File: config.mk
export PLATFORM = asap7
export DESIGN_NAME = dpdm_txn_sched
export DESIGN_NICKNAME = d
export VERILOG_FILES = /design/src/rtl/dpdm_txn_sched.sv
export SDC_FILE = /design/constraint.sdc
export NUM_CORES = 1
export LEC_CHECK = 0
export BUFFER_PORTS_ARGS = -buffer_cell BUFx2_ASAP7_75t_R
export CORE_MARGIN = 1.5
export CORE_UTILIZATION = 51
export CORNER = BC
export CTS_CLUSTER_SIZE = 28
export DETAILED_ROUTE_END_ITERATION = 6
export GPL_ROUTABILITY_DRIVEN = 0
export PLACE_DENSITY = 0.78
export SYNTH_ARGS = -nofsm -noshare
export SYNTH_HDL_FRONTEND = slang
export SYNTH_SLANG_ARGS = --single-unit
File: constraint.sdc
# times in ps, capacitances in fF
create_clock -name clk -period 205 [get_ports clk]
set_clock_uncertainty 20 [all_clocks]
set_input_delay 10.25 -clock clk [delete_from_list [all_inputs] [get_ports clk]]
set_output_delay 10.25 -clock clk [all_outputs]
set_load 1 [all_outputs]
File: src/rtl/dpdm_txn_sched.sv
// dpdm_txn_sched: sequences token/data/handshake transmit, bus turnaround and timed reply wait for one host transaction.
module dpdm_txn_sched #(
    parameter int unsigned TOK_CYC  = 35,
    parameter int unsigned DATA_CYC = 95,
    parameter int unsigned HS_CYC   = 15,
    parameter int unsigned TURN_CYC = 2,
    parameter int unsigned TIMEOUT  = 200
) (
    input  logic       clk,
    input  logic       rst_b,
    input  logic       req_i,
    input  logic [1:0] kind_i,
    output logic       req_ack_o,
    output logic       busy_o,
    output logic [1:0] tx_type_o,
    output logic       tx_start_o,
    output logic       re_o,
    input  logic       rx_active_i,
    input  logic       rx_done_i,
    output logic       txn_done_o,
    output logic       timeout_o,
    output logic       err_o
);
    typedef enum logic [2:0] {IDLE, TX_TOK, TX_DATA, TX_HS, TURN, RX_WAIT, RX_PKT} state_t;
    localparam logic [7:0] TOK_LAST  = 8'(TOK_CYC - 1);
    localparam logic [7:0] DATA_LAST = 8'(DATA_CYC - 1);
    localparam logic [7:0] HS_LAST   = 8'(HS_CYC - 1);
    localparam logic [7:0] TURN_LAST = 8'(TURN_CYC - 1);
    localparam logic [7:0] TO_LAST   = 8'(TIMEOUT - 1);
    state_t     state_q, state_d;
    logic [7:0] cnt_q;
    logic [1:0] kind_q;
    logic       done_q, done_d, tmo_q, tmo_d;
    always_comb begin
        state_d = state_q;
        done_d  = 1'b0;
        tmo_d   = 1'b0;
        case (state_q)
            IDLE:    if (req_ack_o) state_d = (kind_i == 2'b10) ? TX_HS : TX_TOK;
            TX_TOK:  if (cnt_q == TOK_LAST) state_d = (kind_q == 2'b00) ? TX_DATA : TURN;
            TX_DATA: if (cnt_q == DATA_LAST) state_d = TURN;
            TX_HS:   if (cnt_q == HS_LAST) begin
                state_d = IDLE;
                done_d  = 1'b1;
            end
            TURN:    if (cnt_q == TURN_LAST) state_d = RX_WAIT;
            RX_WAIT: if (rx_done_i) begin
                state_d = IDLE;
                done_d  = 1'b1;
            end else if (rx_active_i) begin
                state_d = RX_PKT;
            end else if (cnt_q == TO_LAST) begin
                state_d = IDLE;
                tmo_d   = 1'b1;
            end
            RX_PKT:  if (rx_done_i) begin
                state_d = IDLE;
                done_d  = 1'b1;
            end else if (cnt_q == TO_LAST) begin
                state_d = IDLE;
                tmo_d   = 1'b1;
            end
            default: state_d = IDLE;
        endcase
    end
    always_ff @(posedge clk or negedge rst_b) begin
        if (!rst_b) begin
            state_q <= IDLE;
            cnt_q   <= 8'd0;
            kind_q  <= 2'b00;
            done_q  <= 1'b0;
            tmo_q   <= 1'b0;
        end else begin
            state_q <= state_d;
            cnt_q   <= (state_d != state_q) ? 8'd0 : cnt_q + 8'd1;
            kind_q  <= req_ack_o ? kind_i : kind_q;
            done_q  <= done_d;
            tmo_q   <= tmo_d;
        end
    end
    assign req_ack_o  = (state_q == IDLE) && req_i && (kind_i != 2'b11);
    assign err_o      = (state_q == IDLE) && req_i && (kind_i == 2'b11);
    assign busy_o     = state_q != IDLE;
    assign tx_type_o  = (state_q == TX_TOK)  ? 2'b01 :
                        (state_q == TX_DATA) ? 2'b10 :
                        (state_q == TX_HS)   ? 2'b11 : 2'b00;
    assign tx_start_o = (state_q inside {TX_TOK, TX_DATA, TX_HS}) && (cnt_q == 8'd0);
    assign re_o       = (state_q == RX_WAIT) || (state_q == RX_PKT);
    assign txn_done_o = done_q;
    assign timeout_o  = tmo_q;
endmodule

==> results.toml, run 1 <==
[drt]
firstDrtPassIters = 3
via_count = 1418
wl_m4_um = 25
m3_length_um = 210
ant_nets = 0
initialDrtViolationCount = 12
drc_errors = 0
wl_per_cell_um = 1.58
vias_per_cell = 5.93
routed_wl_um = 378
wl_m2_um = 124

[power_and_ir_drop]
p_per_area_nw_per_um2 = 29200
combPwrFrac_pct = 64.6
internal_power_uw = 425
p_switching_uw = 256
swShare_pct = 37.6
vdd_drop_max_mv = 20.3
clkPwrFrac_pct = 13.2
p_seq_share_pct = 22.2
power_leakage_uw = 0.0150

[sta]
setup_tns_ps = -96.6
whs_ps = 1.83
setup_violations = 10
tightest_slew_ps = 50.5
fmax_mhz = 4620
period_minus_slack_ps = 217
fin_crit_sh_pct = 106
finalHoldViolCount = 0
maxSlewViolCount = 0
setup_ws_ps = -11.6
slew_headroom_pct = 84.2
rsz0062_at_grt = "true"

[clock_network]
cts.clk_slew.worst_paths_ps = 20
numCtsBuffers = 3
clk_latency_ps = 33
cts_tree = "done"
h-tree-depth = 1
cts_buffer_depth = 2
clock-sinks = 15
root_buffer = "BUFx2"

[layout]
regArea_sq_um = 5.69
layout.nets = 207
diodes = 0
fin_area_sq_um = 23.3
multi_input_area_sq_um = 9.05
fillers = 142
syn_to_final_growth_pct = 48.8
final_util_pct = 78.4
fin_cells = 239
drive_above_1_share_pct = 54.3

[synth]
netlist_instances = 118
synthArstFlopShare_pct = 100
synthFlopType = "DFFASRHQNx1"
synth_area_sq_um = 15.7
ys_seq_elements = 15
yosysSeqAreaShare_pct = 36.3
synth_area_per_cell_sq_um = 0.133
synth_warnings = 1
synth_cell_types = 32

[critical_path]
rr_worst_depth = 5
end_kind = "flip-flop"
critPathKind = "reg2reg"
max_stage_delay_ps = 53
critPathTopFamily = "simple AND/OR/NAND/NOR gates"
worstPathArrival_ps = 217
crit_path_max_fanout = 8
crit_chain = "AND4x1, AND5x1, OAI22x1, OAI21x1, AND4x2"
crit_slowest_cell = "DFFASRHQNx1"
startpoint_type = "flip-flop"
worst-path-buf-inv = 0
cp.depth = 5
cp_data_required_time_ps = 205

[grt]
grt_max_degree = 16
grt-ovfl-total = 0
grt_pass1_vias = 1379
grt_first_pass_wirelength_um = 589
grt_usage_pct = 6.59

[placement]
place_area_sq_um = 20.7
dpl.cell_count = 211
place_hpwl_um = 277
io_buffers = 15

[floorplanning]
pin_count = 16
die-area_sq_um = 73.0
die_y_um = 8.54
initial_core_util_pct = 52.7
coreArea_sq_um = 29.7
rows = 20
dieWidth_um = 8.54

[worst_hold_path]
hold_class = "in2reg"
min_delay_path_depth = 5

[run]
maxCapViolations = 0

[run_status]
violations = "negative setup slack"
outcome = "finished with violations"
==> cell usage after synthesis, types with 4 or more instances <==
cell	n	area, sq um
AND4x2	8	0.933
OR5x1	4	0.467
XNOR2x2	4	0.642
NOR2x1	8	0.700
OA21x2	5	0.510
DFFASRHQNx1	15	5.69
AND3x1	4	0.350
INVx1	17	0.744
OR3x1	7	0.612
AND2x2	9	0.787
NAND2x1	4	0.350
OR4x1	4	0.408
==> layout by cell type, fill, tap and decap left out, drive strengths merged, types with 2 or more instances in the layout <==
cell type,Yosys,layout
NAND2,4,4
AND2,9,9
OR5,4,4
AO32,3,3
OR3,7,7
AND4,11,11
AO21,3,3
XOR2,2,2
TIEHI,1,15
OA21,5,5
BUF,3,70
OR4,5,5
OAI21,2,2
DFFASRHQN,15,15
XNOR2,4,4
NOR2,8,8
INV,18,18
AND3,4,4
==> routing by layer <==
| layer | track usage (%) | part of all wire (%) |
|---|---|---|
| M7 | 0 | 0 |
| M2 | 12.9 | 33 |
| M4 | 1.17 | 6.6 |
| M6 | 0 | 0 |
| M3 | 14.8 | 56 |
| M5 | 2.96 | 4.5 |
==> state kept, by name (all words and copies together) (netlist names) <==
name	count
state_q	3
cnt_q	8
kind_q	2
txn_done_o	1
timeout_o	1
==> cell families (layout without fill, tap and decap cells) <==
group | after synthesis | after routing | share of synthesized area, %
flops | 15 | 15 | 36.3
other cells | 1 | 15 | 0.279
simple gates | 56 | 56 | 35.4
compound gates | 19 | 19 | 15.1
xor+xnor | 6 | 6 | 6.14
buf+inv | 21 | 88 | 6.79
==> worst register-to-register path: stages (launching register included) <==
cell         delay, ps
DFFASRHQNx1         53
AND4x1              28
AND5x1              33
OAI22x1             15
OAI21x1             26
AND4x2              30
==> stage by stage <==
step	worst slack [ps]	total power [uW]
after global routing	-17.1	705
after detailed placement	-9.11	529
after global placement	-7.32	524
final	-11.6	682
after CTS	-12.4	655
after floorplan	-13.9	414
==> path summary, 6_finish.rpt <==
| check | endpoint | from | slack [ps] |
|---|---|---|---|
| hold / removal | kind_q[0] | kind_i[1] | 2 |
| max in group asynchronous | cnt_q[6] | rst_b | 145 |
| hold reg to reg | kind_q[0] | kind_q[0] | 36 |
| setup reg to reg | cnt_q[0] | cnt_q[4] | -12 |
| min in group asynchronous | state_q[1] | rst_b | 6 |
| setup / recovery | cnt_q[0] | cnt_q[4] | -12 |
==> final cells by class <==
type / count / area share (%)
clock buffers: 4 / 1.94
inverters: 18 / 3.50
multi-input cells: 81 / 38.8
flip-flops and latches: 15 / 24.4
well taps: 40 / 5.00
tie cells: 15 / 2.81
repair buffers: 66 / 23.6
==> power groups by stage <==
| stage | Combinational [uW] | Clock (uW) | Sequential, uW |
|---|---|---|---|
| after detailed placement | 373 | 0 | 156 |
| final | 441 | 89.9 | 151 |
| after global placement | 369 | 0 | 155 |
| after CTS | 412 | 91.8 | 152 |
| after global routing | 456 | 95.5 | 153 |
| after floorplan | 262 | 0 | 153 |
==> timing repair <==
| action | in CTS | in global routing |
|---|---|---|
| resized for setup | 3 | 4 |
| hold endpoints to repair | 21 | 0 |
| hold buffers | 15 | 0 |
| pin swaps | 15 | 9 |
| setup buffers | 3 | 6 |
| endpoints found under the setup margin | 10 | 10 |
Note: power is estimated with default switching activity, not from simulation.
==> inputs of run 2 (changes only) <==
--- a/config.mk
+++ b/config.mk
@@ -7,12 +7,14 @@
 export LEC_CHECK = 0
 export BUFFER_PORTS_ARGS = -buffer_cell BUFx2_ASAP7_75t_R
 export CORE_MARGIN = 1.5
-export CORE_UTILIZATION = 51
+export CORE_UTILIZATION = 26
 export CORNER = BC
+export CTS_BUF_LIST = BUFx8_ASAP7_75t_R
 export CTS_CLUSTER_SIZE = 28
 export DETAILED_ROUTE_END_ITERATION = 6
 export GPL_ROUTABILITY_DRIVEN = 0
-export PLACE_DENSITY = 0.78
+export PLACE_DENSITY = 0.48
+export SKIP_CTS_REPAIR_TIMING = 1
 export SYNTH_ARGS = -nofsm -noshare
 export SYNTH_HDL_FRONTEND = slang
 export SYNTH_SLANG_ARGS = --single-unit
==> run 2 against run 1 <==
Effect of this change: the flow still finishes with violations (negative setup slack); final cell count increased by 5.4%; sequential power increased by 3%; via count decreased by 2.5%; critical path type unchanged; largest power group unchanged.
==> results.toml, run 2 (synthesis gave the netlist of run 1 again) <==
[placement]
place_hpwl_um = 300
io_buffers = 15

[run_status]
violations = "negative setup slack"
outcome = "finished with violations"

[grt]
grt_max_degree = 16
grt-ovfl-total = 0
grt_usage_pct = 4.12
grt_pass1_vias = 1281
grt_first_pass_wirelength_um = 599

[worst_hold_path]
hold-path-endpoint = "kind_q[0]"
min_delay_path_depth = 5
hold_class = "in2reg"
hold_start = "kind_i[0]"

[floorplanning]
die_y_um = 10.8
pin_count = 16
die-area_sq_um = 116
initial_core_util_pct = 26.8
coreArea_sq_um = 58.4
dieWidth_um = 10.8
rows = 28

[drt]
ant_nets = 0
routed_wl_um = 370
wl_m2_um = 169
initialDrtViolationCount = 14
vias_per_cell = 5.49
wl_per_cell_um = 1.47
route.top_layer_used = "M5"
firstDrtPassIters = 4
wl_m4_um = 19
m3_length_um = 176
drc_errors = 0
via_count = 1383

[layout]
reg.largest.list = "cnt_q: 8 flops, state_q: 3 flops, kind_q: 2 flops"
layout.nets = 204
drive_above_1_share_pct = 52.0
final_common_cell = "BUFx3"
mostFrequentLayoutCells = "BUFx3 (38), BUFx2 (24), INVx1 (17)"
largest_register = "cnt_q"
largest_reg_flops = 8
syn_to_final_growth_pct = 49.7
diodes = 0
final_util_pct = 40.2

[critical_path]
r2r-end = "cnt_q[3]"
crit_chain = "BUFx3, OR5x1, AO32x1, OAI21x1, AND4x2"
worstPathArrival_ps = 222
max_stage_delay_ps = 46
r2r-start = "cnt_q[5]"
crit_path_max_fanout = 8
reg2reg_slack_ps = -17
critPathKind = "reg2reg"
cp_data_required_time_ps = 205
rr_worst_depth = 5
end_kind = "flip-flop"
startpoint_type = "flip-flop"
crit_slowest_cell = "DFFASRHQNx1"

[sta]
setup_violations = 11
period_minus_slack_ps = 222
slew_headroom_pct = 82.4
maxSlewViolCount = 0
finalHoldViolCount = 0
setup_tns_ps = -134
rsz0062_at_grt = "true"
fmax_mhz = 4500
setup_ws_ps = -17.0
fin_crit_sh_pct = 108
tightest_slew_ps = 56.3

[clock_network]
clock-sinks = 15
cts_buffer_depth = 2
h-tree-depth = 1
numCtsBuffers = 3
clk_latency_ps = 34
cts.clk_slew.worst_paths_ps = 11
cts_tree = "done"
root_buffer = "BUFx8"

[power_and_ir_drop]
p_per_area_nw_per_um2 = 28500
total_power_uw = 669
vdd_drop_max_mv = 5.13
power_leakage_uw = 0.0147

[run]
maxCapViolations = 0
## run 2: cell count changes in the layout (fill, tap and decap cells not counted)
cell | previous run | this run
AND3x1 | 3 | 4
AND3x4 | 1 | 0
BUFx12 | 1 | 0
BUFx2 | 30 | 24
BUFx3 | 37 | 38
BUFx6f | 2 | 1
BUFx8 | 0 | 3
INVx1 | 16 | 17
NAND2x1 | 3 | 4
NAND2x2 | 1 | 0
## run 2: worst max-delay path by stage
stage | startpoint | end | slack, ps | cells after the start
after floorplan | cnt_q[0] | cnt_q[1] | -14 | 5
after global placement | cnt_q[4] | cnt_q[2] | -12 | 5
after detailed placement | cnt_q[4] | cnt_q[3] | -15 | 5
after CTS | cnt_q[4] | cnt_q[3] | -17 | 5
after global routing | cnt_q[5] | cnt_q[3] | -21 | 5
final | cnt_q[5] | cnt_q[3] | -17 | 5
## run 2: final cells by class
cell class	count	area [sq um]
Timing Repair Buffer	63	5.22
Fill cell	305	34.9
Sequential cell	15	5.69
Clock inverter	1	0.0583
Tap cell	56	1.63
Multi-Input combinational cell	81	8.88
Clock buffer	3	0.525
Tie cell	15	0.656
Inverter	18	0.802
## run 2: stage by stage
stage / hold slack [ps] / instances / worst slack (ps) / area [sq um]
6_report: 0.0643 / 252 / -17.0 / 23.5
3_5_place_dp: -4.51 / 234 / -15.4 / 21.8
2_1_floorplan: -26.7 / 132 / -13.9 / 16.3
4_1_cts: -38.6 / 238 / -17.2 / 22.4
3_3_place_gp: -4.23 / 234 / -11.9 / 21.8
5_1_grt: 0.671 / 252 / -20.9 / 23.5
## run 2: power by group
part | switching (uW) | internal, uW | total [uW]
Sequential | 34.7 | 121 | 156
Clock | 40.9 | 67.8 | 109
Combinational | 175 | 230 | 405
## run 2: metal layers
layer  global-route usage (%)  vias up
M6                          0        0
M4                       1.03        7
M2                       9.39      761
M3                       8.36       51
M5                       1.14        0
M7                          0        -
M1                          -      564
## run 2: critical path: cells and delay by family, from the launching register on
kind / cells / cell delay [ps]
buffers and inverters: 1 / 18
AND/OR/NAND/NOR: 2 / 64
flip-flops: 1 / 46
AO/OA/AOI/OAI: 2 / 58
==> inputs of run 3 (changes only) <==
--- a/config.mk
+++ b/config.mk
@@ -5,15 +5,15 @@
 export SDC_FILE = /design/constraint.sdc
 export NUM_CORES = 1
 export LEC_CHECK = 0
+export ABC_AREA = 1
 export BUFFER_PORTS_ARGS = -buffer_cell BUFx2_ASAP7_75t_R
-export CORE_MARGIN = 1.5
 export CORE_UTILIZATION = 26
 export CORNER = BC
 export CTS_BUF_LIST = BUFx8_ASAP7_75t_R
 export CTS_CLUSTER_SIZE = 28
 export DETAILED_ROUTE_END_ITERATION = 6
 export GPL_ROUTABILITY_DRIVEN = 0
-export PLACE_DENSITY = 0.48
+export PLACE_DENSITY = 0.47
 export SKIP_CTS_REPAIR_TIMING = 1
 export SYNTH_ARGS = -nofsm -noshare
 export SYNTH_HDL_FRONTEND = slang
==> run 3 against run 2 <==
Effect of this change: the flow still finishes with violations (negative setup slack); clock-buffer cell count did not move; worst hold slack improved by 0.79 ps; non-clock buffer count rose by 9; cell area rose by 22%; via count fell by 1.7%; core utilization fell by 2.4 points; clock power barely moved; synthesized cell count rose by 19%; combinational power rose by 21%; final cell count rose by 15%; first-iteration DRC count fell by 21%.
==> results.toml, run 3 <==
[run_status]
outcome = "finished with violations"
violations = "negative setup slack"

[critical_path]
critPathTopFamily = "simple AND/OR/NAND/NOR gates"
worstPathArrival_ps = 227
critPathKind = "reg2reg"
max_stage_delay_ps = 51
r2r-end = "cnt_q[0]"
r2r-start = "cnt_q[2]"
crit_path_max_fanout = 8
startpoint_type = "flip-flop"
end_kind = "flip-flop"
crit_slowest_cell = "DFFASRHQNx1"
reg2reg_slack_ps = -15
rr_worst_depth = 9
crit_chain = "INVx1, NAND2x1, NOR2x1, NAND2x1, NAND2x2, NAND2x2, OAI21x1, NAND2x2, NOR3x1"
cp_common_cell = "NAND2x2"
worst-path-buf-inv = 1
cp_data_required_time_ps = 212

[floorplanning]
rows = 32
dieWidth_um = 10.8
pin_count = 16
initial_core_util_pct = 26.6
die-area_sq_um = 116
coreArea_sq_um = 75.6
die_y_um = 10.8

[clock_network]
h-tree-depth = 1
clk_latency_ps = 33
numCtsBuffers = 3
cts.clk_slew.worst_paths_ps = 10
root_buffer = "BUFx8"
clock-sinks = 15
cts_buffer_depth = 2
cts_tree = "done"

[drt]
routed_wl_um = 358
vias_per_cell = 4.69
wl_per_cell_um = 1.23
via_count = 1360
firstDrtPassIters = 2
ant_nets = 0
wl_m2_um = 147
drc_errors = 0
m3_length_um = 179
wl_m4_um = 19
initialDrtViolationCount = 11

[sta]
setup_tns_ps = -108
fmax_mhz = 4540
rsz0062_at_grt = "true"
maxSlewViolCount = 0
setup_violations = 8
fin_crit_sh_pct = 107
finalHoldViolCount = 0
setup_ws_ps = -15.3
period_minus_slack_ps = 220
slew_headroom_pct = 84.3
tightest_slew_ps = 50.2

[worst_hold_path]
min_delay_path_depth = 5
hold-path-endpoint = "timeout_o"
hold_class = "in2reg"
hold_start = "rx_active_i"

[grt]
grt_pass1_vias = 1280
grt_usage_pct = 4.10
m2_usage_pct = 9.20
grt_max_degree = 16
m3_usage_pct = 8.11
grt-ovfl-total = 0
grt_first_pass_wirelength_um = 587
m4_usage_pct = 1.50
busiest_layer = "M2"

[layout]
layout.nets = 234
final_util_pct = 37.8
final_common_cell = "BUFx3"
fin_cells = 290
syn_to_final_growth_pct = 42.3
largest_register = "cnt_q"
reg.largest.list = "cnt_q: 8 flops, state_q: 3 flops, kind_q: 2 flops"
diodes = 0
drive_above_1_share_pct = 54.0
mostFrequentLayoutCells = "BUFx3 (40), BUFx2 (28), NAND2x1 (17)"
largest_reg_flops = 8

[synth]
synth_top_cell_area_share_pct = 28.3
synth_area_sq_um = 20.1
ys_seq_elements = 15
synth_area_per_cell_sq_um = 0.143
synth.area.top_cells = "DFFASRHQNx1 (28%), NOR3x1 (8.0%), NAND2x1 (7.8%)"
yosysSeqAreaShare_pct = 28.3
yosysMostFrequentCell = "NAND2x1"
synthArstFlopShare_pct = 100
synthFlopType = "DFFASRHQNx1"
yosysTopAreaCell = "DFFASRHQNx1"
synth_warnings = 1
synth_common_cells = "NAND2x1 (18), DFFASRHQNx1 (15), NOR2x1 (15), INVx1 (13)"
synth_cell_types = 31
netlist_instances = 140

[placement]
io_buffers = 15
post-place-ws_ps = -15.0
place_hpwl_um = 292
dpl.cell_count = 261

[power_and_ir_drop]
swShare_pct = 44.0
p_switching_uw = 320
internal_power_uw = 406
clkPwrFrac_pct = 15.0
vdd_drop_max_mv = 5.28
p_per_area_nw_per_um2 = 25400
power_leakage_uw = 0.0188
p_seq_share_pct = 17.6
combPwrFrac_pct = 67.4

[run]
maxCapViolations = 0
-- run 3: changes by cell type after synthesis, sizes merged, moves of 4 or more --
cell / before / now
OR4: 5 / 0
OA21: 5 / 1
OR3: 7 / 0
NAND3: 1 / 6
NAND2: 4 / 28
AOI21: 0 / 4
NOR2: 8 / 22
AND4: 11 / 3
NOR3: 1 / 10
-- run 3: cell families (layout without fill, tap and decap cells) --
group           after synthesis  count (layout)  share of synthesized area (%)
compound gates               13              13                           7.19
buf+inv                      24              96                           9.95
xor+xnor                      5               5                           3.99
flops                        15              15                           28.3
simple gates                 82              82                           50.3
other cells                   1              15                          0.218
-- run 3: cell type report --
class | instances | area, sq um
clock buffers | 3 | 0.525
clock inverters | 1 | 0.0583
fillers | 411 | 47.0
inverters | 20 | 1.20
multi-input cells | 100 | 12.5
flip-flops and latches | 15 | 5.69
well taps | 64 | 1.87
tie cells | 15 | 0.656
repair buffers | 72 | 6.12
-- run 3: worst max-delay path by stage --
stage                         from       end  depth (start not counted)
after floorplan           cnt_q[5]  cnt_q[0]                          9
after global placement    cnt_q[2]  cnt_q[2]                          8
after detailed placement  cnt_q[2]  cnt_q[2]                          8
after CTS                 cnt_q[2]  cnt_q[1]                          8
after global routing      cnt_q[2]  cnt_q[0]                          9
final                     cnt_q[2]  cnt_q[0]                          9
-- run 3: power by group through the flow --
stage / combinational [uW] / clock, uW / sequential [uW]
floorplan: 348 / 0 / 139
global placement: 452 / 0 / 130
detailed placement: 450 / 0 / 130
CTS: 452 / 112 / 128
global route: 512 / 114 / 130
finish: 490 / 109 / 128
-- run 3: routing by layer --
layer | vias to the layer above | share of wire, %
M4 | 14 | 5.3
M7 | - | 0
M5 | 0 | 3.1
M3 | 43 | 50
M2 | 712 | 41
M6 | 0 | 0
M1 | 591 | -
-- run 3: stage by stage --
step | cell area, sq um | power (uW) | hold WS [ps]
floorplan | 20.7 | 486 | -26.7
global placement | 25.9 | 581 | -2.42
detailed placement | 25.9 | 580 | -2.27
CTS | 26.5 | 691 | -36.6
global route | 28.6 | 755 | 3.11
finish | 28.6 | 726 | 0.852
-- run 3: worst register-to-register path, delay by kind of cell (launching register included) --
family	cells	stage delay [ps]
compound gates	1	10
flops	1	51
buf+inv	1	14
simple gates	7	118
